### src/rtl/cpu_types_pkg.sv
// Shared CPU/memory-interface types: word type, RAM handshake state,
// bus controller FSM state and the latched grant record.
package cpu_types_pkg;
  localparam int WORD_W = 32;

  typedef logic [WORD_W-1:0] word_t;

  // RAM side handshake as reported by the memory model
  typedef enum logic [1:0] {FREE, BUSY, ACCESS, ERROR} ramstate_t;

  // Bus controller FSM; prefixed so the names do not collide with ramstate_t
  typedef enum logic [1:0] {BC_IDLE, BC_BUSY, BC_DONE} busctl_state_t;

  // Who owns the RAM for the current word
  typedef struct packed {
    logic cpu;
    logic is_data;
    logic is_write;
  } busgrant_t;
endpackage

### src/rtl/rr_arbiter.sv
// Round-robin arbiter: one-hot grant starting the search at ptr; on advance the
// pointer moves one past the current winner so that requester is served last next time.
module rr_arbiter
#(
  parameter int N = 2
)
(
  input  logic         CLK,
  input  logic         nRST,
  input  logic [N-1:0] req,
  input  logic         advance,
  output logic [N-1:0] gnt,
  output logic         valid
);
  localparam int PW = (N > 1) ? $clog2(N) : 1;

  logic [PW-1:0] ptr;
  logic [PW-1:0] widx;
  logic [PW-1:0] k;
  logic          found;

  assign valid = |req;

  // first requester at or after ptr, wrapping
  always_comb begin
    gnt   = '0;
    widx  = '0;
    k     = '0;
    found = 1'b0;
    for (int i = 0; i < N; i++) begin
      k = PW'((int'(ptr) + i) % N);
      if (!found && req[k]) begin
        found  = 1'b1;
        gnt[k] = 1'b1;
        widx   = k;
      end
    end
  end

  generate
    if (N > 1) begin : g_rr
      // pointer moves past the winner when told the winner's word is done
      always_ff @(posedge CLK) begin
        if (!nRST)
          ptr <= '0;
        else if (advance && valid)
          ptr <= (int'(widx) == N-1) ? '0 : widx + 1'b1;
      end
    end else begin : g_fixed
      assign ptr = '0;
    end
  endgenerate
endmodule

### src/rtl/bus_controller.sv
// Cache<->RAM bus controller: arbitrates icache/dcache requests from all cores,
// runs one word at a time on the single-ported RAM and keeps dcache 2-word
// bursts atomic per core via a lock taken after the first data word.
module bus_controller
  import cpu_types_pkg::*;
#(
  parameter int    CPUS     = 2,
  parameter int    TIMEOUT  = 255,
  parameter word_t ERR_DATA = 32'hBAD1BAD1
)
(
  input  logic                  CLK,
  input  logic                  nRST,
  input  logic [CPUS-1:0]       iREN,
  input  logic [CPUS-1:0][31:0] iaddr,
  input  logic [CPUS-1:0]       dREN,
  input  logic [CPUS-1:0]       dWEN,
  input  logic [CPUS-1:0][31:0] daddr,
  input  logic [CPUS-1:0][31:0] dstore,
  output logic [CPUS-1:0]       iwait,
  output logic [CPUS-1:0]       dwait,
  output logic [CPUS-1:0][31:0] iload,
  output logic [CPUS-1:0][31:0] dload,
  output logic                  ramREN,
  output logic                  ramWEN,
  output logic [31:0]           ramaddr,
  output logic [31:0]           ramstore,
  input  logic [31:0]           ramload,
  input  ramstate_t             ramstate,
  output logic                  err
);
  localparam int TW = $clog2(TIMEOUT + 1);

  busctl_state_t   state;
  busgrant_t       grant;
  busgrant_t       sel;
  logic            sel_vld;
  logic [31:0]     sel_addr;
  word_t           load_q;
  logic [TW-1:0]   timer;
  logic            lock;
  logic            burst_cnt;

  logic [CPUS-1:0] dreq;
  logic [CPUS-1:0] done_oh;
  logic [CPUS-1:0] darb_req, iarb_req;
  logic [CPUS-1:0] d_gnt, i_gnt;
  logic            d_vld, i_vld;
  logic            darb_adv, iarb_adv;
  logic            d_win, i_win;

  // a write wins over a read on the same dcache port; both are one request
  assign dreq = dREN | dWEN;

  // every port sees the single capture register
  assign iload = {CPUS{load_q}};
  assign dload = {CPUS{load_q}};

  // one-hot of the granted core, used to steer the pointer update in DONE
  always_comb begin
    done_oh = '0;
    done_oh[grant.cpu] = 1'b1;
  end

  // in DONE the arbiters see only the finished winner so advance skips past it
  assign darb_adv = (state == BC_DONE) &&  grant.is_data;
  assign iarb_adv = (state == BC_DONE) && !grant.is_data;
  assign darb_req = darb_adv ? done_oh : dreq;
  assign iarb_req = iarb_adv ? done_oh : iREN;

  rr_arbiter #(.N(CPUS)) u_darb (
    .CLK     (CLK),
    .nRST    (nRST),
    .req     (darb_req),
    .advance (darb_adv),
    .gnt     (d_gnt),
    .valid   (d_vld)
  );

  rr_arbiter #(.N(CPUS)) u_iarb (
    .CLK     (CLK),
    .nRST    (nRST),
    .req     (iarb_req),
    .advance (iarb_adv),
    .gnt     (i_gnt),
    .valid   (i_vld)
  );

  // one-hot grant to core index
  always_comb begin
    d_win = 1'b0;
    i_win = 1'b0;
    for (int c = 0; c < CPUS; c++) begin
      if (d_gnt[c]) d_win = 1'(c);
      if (i_gnt[c]) i_win = 1'(c);
    end
  end

  // priority: burst lock holder, then any dcache, then any icache
  always_comb begin
    sel     = '0;
    sel_vld = 1'b0;
    if (burst_cnt && dreq[lock]) begin
      sel_vld     = 1'b1;
      sel.cpu     = lock;
      sel.is_data = 1'b1;
    end else if (d_vld) begin
      sel_vld     = 1'b1;
      sel.cpu     = d_win;
      sel.is_data = 1'b1;
    end else if (i_vld) begin
      sel_vld     = 1'b1;
      sel.cpu     = i_win;
    end
    sel.is_write = sel.is_data & dWEN[sel.cpu];
    sel_addr     = sel.is_data ? daddr[sel.cpu] : iaddr[sel.cpu];
  end

  // IDLE -> BUSY -> DONE -> IDLE with all outputs registered
  always_ff @(posedge CLK) begin
    if (!nRST) begin
      state     <= BC_IDLE;
      grant     <= '0;
      iwait     <= '1;
      dwait     <= '1;
      load_q    <= '0;
      ramREN    <= 1'b0;
      ramWEN    <= 1'b0;
      ramaddr   <= '0;
      ramstore  <= '0;
      timer     <= '0;
      lock      <= 1'b0;
      burst_cnt <= 1'b0;
      err       <= 1'b0;
    end else begin
      case (state)
        BC_IDLE: begin
          timer <= '0;
          // burst abandoned: the locked dcache no longer wants its second word
          if (burst_cnt && !dreq[lock]) begin
            burst_cnt <= 1'b0;
            lock      <= 1'b0;
          end
          if (sel_vld) begin
            grant   <= sel;
            ramaddr <= sel_addr;
            if (sel.is_write)
              ramstore <= dstore[sel.cpu];
            ramREN  <= ~sel.is_write;
            ramWEN  <= sel.is_write;
            state   <= BC_BUSY;
          end
        end

        BC_BUSY: begin
          timer <= timer + 1'b1;
          if (ramstate == ACCESS) begin
            if (!grant.is_write)
              load_q <= ramload;
            ramREN <= 1'b0;
            ramWEN <= 1'b0;
            state  <= BC_DONE;
            if (grant.is_data) dwait[grant.cpu] <= 1'b0;
            else               iwait[grant.cpu] <= 1'b0;
          end else if (ramstate == ERROR || timer == TW'(TIMEOUT)) begin
            load_q <= ERR_DATA;
            err    <= 1'b1;
            ramREN <= 1'b0;
            ramWEN <= 1'b0;
            state  <= BC_DONE;
            if (grant.is_data) dwait[grant.cpu] <= 1'b0;
            else               iwait[grant.cpu] <= 1'b0;
          end
        end

        BC_DONE: begin
          iwait <= '1;
          dwait <= '1;
          timer <= '0;
          state <= BC_IDLE;
          // first data word takes the lock, second word releases it
          if (grant.is_data) begin
            if (!burst_cnt) begin
              lock      <= grant.cpu;
              burst_cnt <= 1'b1;
            end else begin
              lock      <= 1'b0;
              burst_cnt <= 1'b0;
            end
          end
        end

        default: state <= BC_IDLE;
      endcase
    end
  end
endmodule

### config.mk
export PLATFORM = ihp-sg13g2
export DESIGN_NAME = bus_controller
export DESIGN_NICKNAME = d
export VERILOG_FILES = /design/src/rtl/cpu_types_pkg.sv /design/src/rtl/rr_arbiter.sv /design/src/rtl/bus_controller.sv
export SDC_FILE = /design/constraint.sdc
export NUM_CORES = 1
export LEC_CHECK = 0
export ABC_AREA = 0
export ABC_CLOCK_PERIOD_IN_PS = 2800
export BUFFER_PORTS_ARGS = -buffer_cell sg13g2_buf_4
export CORE_MARGIN = 22
export CORE_UTILIZATION = 51
export CTS_BUF_LIST = sg13g2_buf_8
export CTS_CLUSTER_DIAMETER = 200
export DETAILED_ROUTE_END_ITERATION = 8
export MAX_ROUTING_LAYER = Metal4
export PLACE_DENSITY = 0.9
export SLEW_MARGIN = 25
export SYNTH_ARGS = -nofsm -noshare
export SYNTH_HDL_FRONTEND = slang
export SYNTH_SLANG_ARGS = --single-unit
### constraint.sdc
create_clock -name CLK -period 2.8 [get_ports CLK]
set_input_delay 0.14 -clock CLK [delete_from_list [all_inputs] [get_ports CLK]]
set_output_delay 0.14 -clock CLK [all_outputs]
set_load 0.005 [all_outputs]
Word-level counts from Yosys, hierarchy flattened
Index checks and enable logic that the tools add are counted.

Register bits after elaboration: 120. Input bits: 234.

Add/subtract/negate cells: 5. Magnitude comparators: 12. Equality and inequality tests: 10. Multiplexer cells: 81. Bitwise logic cells: 9. Reduce and logical (&&, ||, !) cells: 35.

Operator list (number): $mux W32 (10); $mux W1 (42); $mux W2 (16); $pmux W8 S2 (1); $reduce_and A3 Y1 (5); $lt A1 B2 Y1 const B (7); $logic_and A1 B1 Y1 (13); $pmux W2 S2 (3); $reduce_bool A2 Y1 (5); $add A8 B1 Y8 const B (1); $eq A8 B8 Y1 const B (1); $ne A2 B2 Y1 const B (4); $pmux W1 S2 (4); $eq A2 B2 Y1 const B (3); $or A2 B2 Y2 (3); $reduce_and A2 Y1 (3); $reduce_or A2 Y1 (3); $demux W1 S1 (5); $ge A1 B1 Y1 const B (5); $add A1 B1 Y1 const B (4); $and A2 B2 Y2 (2); $logic_not A1 Y1 (4); $ne A3 B3 Y1 const B (1); $eq A2 B1 Y1 const B (1); other kinds (5) (6).

Depth between registers and ports, before layout
Gate-level depths: netlist of the first run.

Word-level depth: 21. Mapped depth: 11.

By module
From an unflattened synthesis of the first run, not the netlist that was laid out.

Cells, all modules: 843. Area, all modules: 13182.0 µm².

By module, submodules not included: bus_controller (instances 1, cells an instance 821, area an instance 12920.7 µm²); rr_arbiter (instances 2, cells an instance 11, area an instance 130.6 µm²).

Worst setup path before layout of the first run
OpenSTA, ideal clock, no wires.

Kind: input -> register. Start: in dREN[1]. End: reg ramaddr[10]. Setup time: 0.122 ns. Arrival: 1.158 ns. Required time: 2.678 ns. Path slack: 1.521 ns. Stages: 9. Cell sequence: nor4_2 > nand3_1 > a221oi_1 > nand3b_1 > buf_4 > buf_2 > mux2_1 > a22oi_1 > nand2_1.

Word-level cells in the longest chain between the ends: 14. Elaborated cells between the ends (all ways): 28.

RTL lines: from (decl) (line bus_controller.sv:16) `input logic [CPUS-1:0] dREN,`; $or A2 B2 Y2 * (line bus_controller.sv:53) `assign dreq = dREN | dWEN;`; $mux W2 (line bus_controller.sv:68) `assign darb_req = darb_adv ? done_oh : dreq;`; $mux W1 (not written as such) (2 in series) (line rr_arbiter.sv:32) `if (!found && req[k]) begin`; $mux W1 (line rr_arbiter.sv:32); $logic_not A1 Y1 (line rr_arbiter.sv:32); $logic_and A1 B1 Y1 (line rr_arbiter.sv:32); $mux W2 (line rr_arbiter.sv:32); $mux W1 (line bus_controller.sv:94) `if (d_gnt[c]) d_win = 1'(c);`; $mux W1 (line bus_controller.sv:107) `end else if (d_vld) begin`; $mux W2 (line bus_controller.sv:103) `if (burst_cnt && dreq[lock]) begin`; $mux W32 (not written as such) (2 in series) (line bus_controller.sv:116) `sel_addr = sel.is_data ? daddr[sel.cpu] : iaddr[sel.cpu];`; $mux W32 (line bus_controller.sv:116); to (signal assigned) (line bus_controller.sv:146) `ramaddr <= sel_addr;`; to (decl) (line bus_controller.sv:26) `output logic [31:0] ramaddr,`.

Mark *: on every way between the ends. The rest lies on a longest branch, timed or not. The select of a mux whose other input is x is not followed. A chain may end at the register's enable or synchronous reset.

Final worst setup path of the first run
Start: reg grant[2] (netlist name). End: reg ramaddr[12].

Word-level cells in the longest chain between the ends: 18. Elaborated cells between the ends (all ways): 44.

RTL lines: from (decl) (line bus_controller.sv:35) `busgrant_t grant;`; from (signal assigned) (line bus_controller.sv:145) `grant <= sel;`; $lt A1 B2 Y1 (not written as such) or $ge A1 B1 Y1 (tied branches) (line bus_controller.sv:62) `done_oh[grant.cpu] = 1'b1;`; $logic_and A1 B1 Y1 (not written as such) (line bus_controller.sv:62); $mux W1 (not written as such) (line bus_controller.sv:62); $demux W1 S1 * (line bus_controller.sv:62); $mux W2 (line bus_controller.sv:69) `assign iarb_req = iarb_adv ? done_oh : iREN;`; $mux W1 (not written as such) (2 in series) (line rr_arbiter.sv:32); $mux W1 (line rr_arbiter.sv:32); $logic_not A1 Y1 (line rr_arbiter.sv:32); $logic_and A1 B1 Y1 (line rr_arbiter.sv:32); $mux W2 (line rr_arbiter.sv:32); $mux W1 (line bus_controller.sv:95) `if (i_gnt[c]) i_win = 1'(c);`; $mux W1 (line bus_controller.sv:111) `end else if (i_vld) begin`; $mux W1 (line bus_controller.sv:107); $mux W2 (line bus_controller.sv:103); $mux W32 (not written as such) (2 in series) (line bus_controller.sv:116); $mux W32 (line bus_controller.sv:116).

Marked as above.

==> metrics, run 1 <==
Leakage 470 nW; die width 201 um; CP startpoint kind flip-flop; vias per cell 5.32; initial antenna violation count 0; Reg clk slew, reported paths 0.02 ns; placed insts 1263; clock tree from TritonCTS built; Filler cells 913; clock skew 0.00735 ns; sequential area share after synthesis 0.466; final std cells w/o fill 1322; maximum clock rate 520 MHz; Cell Area, Synth 0.0126 mm^2; first-pass GRT wire length 58.3 mm; DRC viols 0; setup TNS 0 ns; Final Setup Violations 0; Final Hold Viols 0; Die Y 201 um; Port Buf Inserts 432; vias in the first global route 7439; CP most frequent cell buf_1; Starting Density 0.519; worst-path cell chain nand3b_1 > a21oi_1 > o21ai_1 > nand3b_1 > buf_1 > buf_1 > buf_1 > mux2_1 > a22oi_1 > nand2_1; Ports 433; Overflow after GRT 0; Routed Antenna Nets 0; failing checks max-fanout violations; library cells used by synthesis 34; final net count 1550; Setup Buffers After CTS 0; CP max FO 8; most frequent cell after synthesis buf_1; PostCTS Resize Cnt 0; top-area cell type share of the netlist area 0.466; global placement routability congestion 0.800; GRT Total Usage 0.182; critical path class flip-flop to flip-flop; Critical Path Sink Type flip-flop; Synth Instances 798; critical path data arrival time 2.09 ns; CP peak stage delay 0.26 ns; Worst-Skew Late Latency 0.30 ns; initial drt markers 402; post-synthesis xor/xnor area fraction 0.00805; Hold Path Class primary input to flip-flop; simple-gate share of the synthesized area 0.188; Final Max Slew Viols 0; drt first pass iters 4; Die Area 0.0405 mm^2; largest cells by area after synthesis dfrbpq_1 47%, mux2_1 9.5%, buf_1 7.1%; WHS 0.0238 ns; htree depth 5; Routed WL 40.9 mm; total power 0.00535 W; total core area 0.0243 mm^2; synth warn 1; Synth area leader dfrbpq_1; Top FF cell, synth dfrbpq_1; largest family of logic cells by synthesized area simple AND/OR/NAND/NOR gates; Crit-path slowest cell buf_1; DR vias 7031; CTS Buffer Depth 3; MaxCap Viol Count 0; ANT cells 0; Final Cycle Share 0.686; Worst Tran Pin Value 0.433 ns; Max-slew headroom 0.827; max-fanout violation count 1; FP Rows 41; data required time of the critical path 2.97 ns; peak supply drop 2770 uV; largest net degree at the start of global routing 17; TritonCTS buffer count 49; PD cells 266 mW/mm^2; unrepaired setup endpoints after global routing no; fin crit period 1.92 ns; Mean Syn Cell Area 15.8 um^2; mux cell area share after synthesis 0.0949; clk sink count 120; WL per Instance 31.0 um; detailed placement HPWL 33.4 mm; cell family with most CP delay buffers and inverters; root buffer cell buf_8; Worst Path Buf+Inv 3; Compound-Gate Fraction of Synth Area 0.108; Post-synth top cells 123 x buf_1, 120 x dfrbpq_1, 77 x nand2_1; share of layout cells above drive strength 1 0.370; area grow syn2layout 59.3%; #FFs+latches synth 120; status complete, but fails checks; tap cell count 0
[state kept, by name, indices dropped and copies added, names as in the netlist]
register and flops:
lock 1, err 1, grant 3, load_q 32, ramaddr 32, burst_cnt 1, u_iarb.ptr 1, ramWEN 1
iwait 2, state 2, timer 8, ramREN 1, u_darb.ptr 1, ramstore 32, dwait 2
[cell families (layout without fill, tap and decap cells)]
group | count (synthesis) | after routing
compound gates | 139 | 139
other cells | 1 | 120
xor+xnor | 7 | 7
simple gates | 252 | 252
mux | 66 | 66
flops | 120 | 120
buf+inv | 213 | 618
[metrics by stage]
step                      utilization  area (um^2)  setup slack (ns)
final                           0.827        20100             0.878
after floorplan                     -        13500              1.52
after CTS                       0.827        20100             0.882
after detailed placement        0.776        18900             0.846
after global routing            0.827        20100             0.732
after global placement          0.776        18900             0.947
[placed cells by master, fill, tap and decap left out, drive strengths merged, types with 3 or more instances in the layout]
cell type and count:
a21oi 61, a22oi 48, and2 5, buf 549, dfrbpq 120, inv 67, mux2 66, nand2 77
nand2b 4, nand3 42, nand3b 36, nor2 37, nor2b 5, nor3 5, o21ai 28, or2 3
or3 33, tiehi 120, xnor2 3, xor2 4
[worst paths after layout]
kind / start / endpoint / slack (ns) / cells past startpoint
worst max register to register: grant[2]$_SDFFE_PN0P_ / ramaddr[12]$_SDFFE_PN0P_ / 0.88 / 10
worst max-delay path: grant[2]$_SDFFE_PN0P_ / ramaddr[12]$_SDFFE_PN0P_ / 0.88 / 10
worst min register to register: ramstore[30]$_SDFFE_PN0P_ / ramstore[30]$_SDFFE_PN0P_ / 0.29 / 2
worst min-delay path: ramload[17] / load_q[17]$_SDFFE_PN0P_ / 0.02 / 3
[power breakdown]
part	total [W]	internal [W]	switching, W
Clock	0.00189	0.00128	0.000601
Combinational	0.000881	0.000519	0.000362
Sequential	0.00258	0.00250	0.0000778
[worst min-delay path: stages]
cell and delay (ns):
buf_4 0.06, a22oi_1 0.06, nor2_1 0.04
[routing by layer]
| layer | share of wire | wire [um] | vias to the layer above | global-route usage |
|---|---|---|---|---|
| Metal5 | 0 | 0 | - | - |
| Metal4 | 0.027 | 1110 | 0 | 0.00424 |
| Metal3 | 0.43 | 17800 | 163 | 0.197 |
| Metal2 | 0.54 | 22100 | 3239 | 0.341 |
| Metal1 | - | - | 3629 | - |
[final cells by class]
class	instances	area, um^2	area share
Multi-Input combinational cell	464	5030	0.250
Sequential cell	120	5880	0.292
Clock buffer	49	1160	0.0575
Clock inverter	8	43.5	0.00217
Timing Repair Buffer	502	6800	0.338
Inverter	59	328	0.0163
Tie cell	120	871	0.0433
[what timing repair did]
| action | CTS | global route |
|---|---|---|
| endpoints found under the hold margin | 2 | 0 |
| hold buffers | 2 | 0 |
| endpoints found under the setup margin | 0 | 0 |
Note: power is estimated with default switching activity, not from simulation.
==> run 2: changes to the inputs <==
--- a/config.mk
+++ b/config.mk
@@ -6,15 +6,15 @@
 export NUM_CORES = 1
 export LEC_CHECK = 0
 export ABC_AREA = 0
-export ABC_CLOCK_PERIOD_IN_PS = 2800
+export ABC_CLOCK_PERIOD_IN_PS = 1700
 export BUFFER_PORTS_ARGS = -buffer_cell sg13g2_buf_4
 export CORE_MARGIN = 22
-export CORE_UTILIZATION = 51
+export CORE_UTILIZATION = 43
 export CTS_BUF_LIST = sg13g2_buf_8
 export CTS_CLUSTER_DIAMETER = 200
 export DETAILED_ROUTE_END_ITERATION = 8
 export MAX_ROUTING_LAYER = Metal4
-export PLACE_DENSITY = 0.9
+export PLACE_DENSITY = 0.81
 export SLEW_MARGIN = 25
 export SYNTH_ARGS = -nofsm -noshare
 export SYNTH_HDL_FRONTEND = slang
==> constraint.sdc (replaced) <==
create_clock -name CLK -period 1.7 [get_ports CLK]
set_input_delay 0.085 -clock CLK [delete_from_list [all_inputs] [get_ports CLK]]
set_output_delay 0.085 -clock CLK [all_outputs]
set_load 0.005 [all_outputs]
==> metrics, run 2 (synthesis gave the netlist of run 1 again) <==
Die Y 215 um (was 201 um); Regs by FF count load_q (32), ramaddr (32), ramstore (32) (unchanged); PD cells 428 mW/mm^2 (was 266 mW/mm^2); total core area 0.0291 mm^2 (was 0.0243 mm^2); highest-count cells in the layout ignoring fill and taps 433 x buf_4, 120 x dfrbpq_1, 120 x tiehi, 77 x nand2_1, 68 x buf_1 (was 432 x buf_4, 120 x dfrbpq_1, 120 x tiehi, 77 x nand2_1, 68 x buf_1); TritonCTS buffer count 49 (unchanged); Routed WL 41.4 mm (was 40.9 mm); Leakage 726 nW (was 470 nW); most common cell after layout, fill and taps aside buf_4 (unchanged); Ports 433 (unchanged); maximum clock rate 646 MHz (was 520 MHz); initial antenna violation count 0 (unchanged); DRC viols 0 (unchanged); FP Rows 45 (was 41); Seq. cell area 0.00588 mm^2 (unchanged); CP startpoint kind flip-flop (unchanged); DR vias 7043 (was 7031); CTS Buffer Depth 3 (unchanged); failing checks max-fanout violations (unchanged); vias per cell 5.16 (was 5.32); worst setup slack after layout 0.151 ns (was 0.878 ns); drt first pass iters 4 (unchanged); fin crit period 1.55 ns (was 1.92 ns); area of the multi-input gates 0.00503 mm^2 (unchanged); Final Setup Violations 0 (unchanged); root buffer cell buf_8 (unchanged); Critical Path Sink Type flip-flop (unchanged); clock skew 0.00807 ns (was 0.00735 ns); final net count 1594 (was 1550); Worst-Skew Late Latency 0.30 ns (about the same); global placement routability congestion 0.783 (was 0.800); WL per Instance 30.3 um (was 31.0 um); detailed placement HPWL 33.6 mm (was 33.4 mm); first-pass GRT wire length 58.4 mm (was 58.3 mm); share of layout cells above drive strength 1 0.370 (about the same); MaxCap Viol Count 0 (unchanged); unrepaired setup endpoints after global routing no (unchanged); critical path data arrival time 1.72 ns (was 2.09 ns); Final Hold Viols 0 (unchanged); Final Cycle Share 0.911 (was 0.686); Setup Buffers After CTS 0 (unchanged); Final Max Slew Viols 0 (unchanged); Die Area 0.0464 mm^2 (was 0.0405 mm^2); peak supply drop 6810 uV (was 2770 uV); data required time of the critical path 1.87 ns (was 2.97 ns); ANT cells 0 (unchanged); largest net degree at the start of global routing 17 (unchanged); CP max FO 8 (unchanged); htree depth 5 (unchanged); GRT Total Usage 0.160 (was 0.182); Worst Tran Pin Value 0.401 ns (was 0.433 ns); max-fanout violation count 1 (unchanged); Reg clk slew, reported paths 0.02 ns (about the same); tap cell count 0 (unchanged); clock tree from TritonCTS built (unchanged); vias in the first global route 7552 (was 7439); Overflow after GRT 0 (unchanged); die width 215 um (was 201 um); clk sink count 120 (unchanged); Max-slew headroom 0.840 (was 0.827); total power 0.00888 W (was 0.00535 W); critical path class flip-flop to flip-flop (unchanged); status complete, but fails checks (unchanged); area grow syn2layout 64.3% (was 59.3%); Starting Density 0.434 (was 0.519); Routed Antenna Nets 0 (unchanged); Port Buf Inserts 432 (unchanged); Filler cells 1321 (was 913); Hold Path Class primary input to flip-flop (unchanged); pre-CTS WS 0.0590 ns (was 0.846 ns); setup TNS 0 ns (unchanged); initial drt markers 321 (was 402)
-- run 2: changes by cell type in the layout (fill, tap and decap cells not counted), sizes merged --
| cell | change |
|---|---|
| dlygate4sd3 | +27 |
| buf | +17 |
-- run 2: repair_timing --
action | in CTS | in global routing
resized for setup | 0 | 0
hold endpoints to repair | 29 | 0
hold buffers | 29 | 0
-- run 2: where the power goes --
part / internal [W] / switching (W)
combinational: 0.000917 / 0.000603
clock: 0.00212 / 0.000999
sequential: 0.00412 / 0.000122
-- run 2: final timing paths --
kind / cells past startpoint / end / slack [ns] / from
setup reg to reg: 10 / ramstore[19]$_SDFFE_PN0P_ / 0.15 / state[1]$_SDFFE_PN0P_
hold / removal: 3 / load_q[23]$_SDFFE_PN0P_ / 0.01 / ramload[23]
setup / recovery: 10 / ramstore[19]$_SDFFE_PN0P_ / 0.15 / state[1]$_SDFFE_PN0P_
hold reg to reg: 2 / ramstore[8]$_SDFFE_PN0P_ / 0.29 / ramstore[8]$_SDFFE_PN0P_
-- run 2: per-stage QoR --
stage / hold WS, ns / util / instance area (um^2) / instances
global placement: 0.263 / 0.656 / 19100 / 1280
floorplan: 0.199 / - / 13500 / 917
finish: 0.0140 / 0.713 / 20700 / 1366
detailed placement: 0.267 / 0.656 / 19100 / 1280
CTS: 0.00160 / 0.713 / 20700 / 1366
global route: 0.00259 / 0.713 / 20700 / 1366
-- run 2: cell type report --
| cell class | count | area share |
|---|---|---|
| Multi-Input combinational cell | 464 | 0.243 |
| Inverter | 59 | 0.0158 |
| Sequential cell | 120 | 0.283 |
| Tie cell | 120 | 0.0420 |
| Timing Repair Buffer | 546 | 0.358 |
| Clock inverter | 8 | 0.00210 |
| Clock buffer | 49 | 0.0557 |
-- run 2: worst max-delay path, cell delays in order, from the launching register on --
cell and delay, ns:
dfrbpq_1 0.24, nor2b_1 0.21, a221oi_1 0.07, nand3b_1 0.19, buf_8 0.14, buf_2 0.13, buf_1 0.15, buf_1 0.10
nand3b_1 0.04, nand3_1 0.09, a21oi_1 0.07
-- run 2: per-layer routing --
metal	up-vias	wire length, um	part of all wire	GRT usage
Metal2	3203	23000	0.56	0.301
Metal1	3714	-	-	-
Metal4	0	844	0.020	0.00176
Metal5	-	0	0	-
Metal3	126	17500	0.42	0.173
==> run 3: changes to the inputs <==
--- a/config.mk
+++ b/config.mk
@@ -15,6 +15,7 @@
 export DETAILED_ROUTE_END_ITERATION = 8
 export MAX_ROUTING_LAYER = Metal4
 export PLACE_DENSITY = 0.81
+export SETUP_SLACK_MARGIN = 0.2
 export SLEW_MARGIN = 25
 export SYNTH_ARGS = -nofsm -noshare
 export SYNTH_HDL_FRONTEND = slang
==> metrics, run 3 (synthesis gave the netlist of run 1 again) <==
status complete, but fails checks (unchanged); failing checks max-fanout violations (unchanged); total power 0.00893 W (was 0.00888 W); tap cell count 0 (unchanged); vias in the first global route 7552 (unchanged); maximum clock rate 713 MHz (was 646 MHz); PD cells 426 mW/mm^2 (was 428 mW/mm^2); ANT cells 0 (unchanged); Final Setup Violations 0 (unchanged); htree depth 5 (unchanged); detailed placement HPWL 33.6 mm (unchanged); Port Buf Inserts 432 (unchanged); first-pass GRT wire length 58.4 mm (unchanged); Worst-Skew Late Latency 0.30 ns (about the same); Reg clk slew, reported paths 0.02 ns (about the same); data required time of the critical path 1.87 ns (about the same); root buffer cell buf_8 (unchanged); initial drt markers 344 (was 321); vias per cell 5.16 (about the same); DRC viols 0 (unchanged); final net count 1601 (was 1594); Leakage 721 nW (was 726 nW); clock skew 0.00809 ns (was 0.00807 ns); drt first pass iters 5 (was 4); fin crit period 1.40 ns (was 1.55 ns); CP startpoint kind flip-flop (unchanged); GRT Total Usage 0.160 (unchanged); Final Cycle Share 0.825 (was 0.911); largest net degree at the start of global routing 17 (unchanged); Overflow after GRT 0 (unchanged); pre-CTS WS 0.0590 ns (unchanged); Die Area 0.0464 mm^2 (unchanged); final core occ 0.721 (was 0.713); peak supply drop 9450 uV (was 6810 uV); MaxCap Viol Count 0 (unchanged); max-fanout violation count 1 (unchanged); critical path data arrival time 1.58 ns (was 1.72 ns); CP max FO 8 (unchanged); WHS 0.0135 ns (was 0.0140 ns); Routed WL 41.6 mm (was 41.4 mm); setup TNS 0 ns (unchanged); total core area 0.0291 mm^2 (unchanged); Worst Path Buf+Inv 4 (unchanged); most common cell after layout, fill and taps aside buf_4 (unchanged); Ports 433 (unchanged); global placement routability congestion 0.783 (unchanged); worst-path cell chain nand3b_1 > a21oi_1 > o21ai_1 > nand3b_1 > buf_8 > buf_1 > a21oi_2 > buf_8 > buf_1 > a21oi_1 (was nor2b_1 > a221oi_1 > nand3b_1 > buf_8 > buf_2 > buf_1 > buf_1 > nand3b_1 > nand3_1 > a21oi_1); Starting Density 0.434 (unchanged); Regs by FF count load_q (32), ramaddr (32), ramstore (32) (unchanged); Die Y 215 um (unchanged); highest-count cells in the layout ignoring fill and taps 442 x buf_4, 120 x tiehi, 118 x dfrbpq_1, 77 x nand2_1, 66 x mux2_1 (was 433 x buf_4, 120 x dfrbpq_1, 120 x tiehi, 77 x nand2_1, 68 x buf_1); worst setup slack after layout 0.297 ns (was 0.151 ns); Final Hold Viols 0 (unchanged); share of layout cells above drive strength 1 0.382 (was 0.370); CP peak stage delay 0.21 ns (was 0.24 ns); worst min-delay path startpoint ramload[23] (unchanged); Worst Tran Pin Value 0.285 ns (was 0.401 ns); Routed Antenna Nets 0 (unchanged); WL per Instance 30.3 um (about the same); clk sink count 120 (unchanged); Max-slew headroom 0.887 (was 0.840); Hold Path Class primary input to flip-flop (unchanged); cell family with most CP delay buffers and inverters (was simple AND/OR/NAND/NOR gates); FP Rows 45 (unchanged); initial antenna violation count 0 (unchanged); die width 215 um (unchanged); clock tree from TritonCTS built (unchanged); critical path class flip-flop to flip-flop (unchanged); TritonCTS buffer count 49 (unchanged); Final Max Slew Viols 0 (unchanged); unrepaired setup endpoints after global routing no (unchanged); CTS Buffer Depth 3 (unchanged); worst r2r src state[0]$_SDFFE_PN0P_ (was state[1]$_SDFFE_PN0P_); DR vias 7082 (was 7043); crit path from state[0]$_SDFFE_PN0P_ (was state[1]$_SDFFE_PN0P_); area grow syn2layout 66.0% (was 64.3%); Crit-path slowest cell dfrbpq_1 (unchanged); Critical Path Sink Type flip-flop (unchanged)
-- run 3: changes by cell type in the layout (fill, tap and decap cells not counted) --
| cell | delta |
|---|---|
| dfrbpq_1 | -2 |
| buf_8 | +5 |
| dfrbpq_2 | +2 |
| a21oi_2 | +1 |
| buf_1 | -7 |
| a21oi_1 | -1 |
| nor2b_1 | -2 |
| buf_4 | +9 |
| nor2b_2 | +2 |
-- run 3: metal layers --
layer,wire (um),vias up,global-route usage,part of all wire
Metal1,-,3733,-,-
Metal2,23100,3223,0.301,0.56
Metal3,17600,126,0.173,0.42
Metal4,879,0,0.00176,0.021
Metal5,0,-,-,0
-- run 3: report_power, final --
part	internal, W	switching [W]
Clock	0.00212	0.000999
Combinational	0.000957	0.000610
Sequential	0.00412	0.000123
Total	0.00720	0.00173
-- run 3: area by class of cell --
| type | count | area, um^2 |
|---|---|---|
| fill | 1296 | 8110 |
| timing repair buffer | 553 | 7620 |
| sequential | 120 | 5880 |
| multi-input combinational | 464 | 5050 |
| clock buffer | 49 | 1160 |
| tie | 120 | 871 |
| inverter | 59 | 328 |
| clock inverter | 8 | 43.5 |
-- run 3: what timing repair did --
| action | in CTS | in global routing |
|---|---|---|
| hold endpoints to repair | 29 | 0 |
| gates resized for setup | 2 | 33 |
| pin swaps | 0 | 3 |
| setup buffers | 0 | 7 |
| hold buffers | 29 | 0 |
| endpoints found under the setup margin | 8 | 85 |
| cloned | 0 | 0 |
-- run 3: metrics by stage --
| stage | std cells | area (um^2) |
|---|---|---|
| detailed placement | 1280 | 19100 |
| floorplan | 917 | 13500 |
| global placement | 1280 | 19100 |
| finish | 1373 | 21000 |
| CTS | 1366 | 20700 |
| global route | 1373 | 21000 |
-- run 3: tightest hold or removal path, delay by kind of cell --
family | cells | cell delay (ns)
buffers and inverters | 1 | 0.06
AOI/OAI and AO/OA | 2 | 0.13
-- run 3: path summary, 6_finish.rpt --
kind                                                  end  slack, ns  cells past startpoint
worst max-delay path            ramstore[16]$_SDFFE_PN0P_       0.30                     10
worst min register to register   ramstore[2]$_SDFFE_PN0P_       0.29                      2
worst max register to register  ramstore[16]$_SDFFE_PN0P_       0.30                     10
worst min-delay path              load_q[23]$_SDFFE_PN0P_       0.01                      3
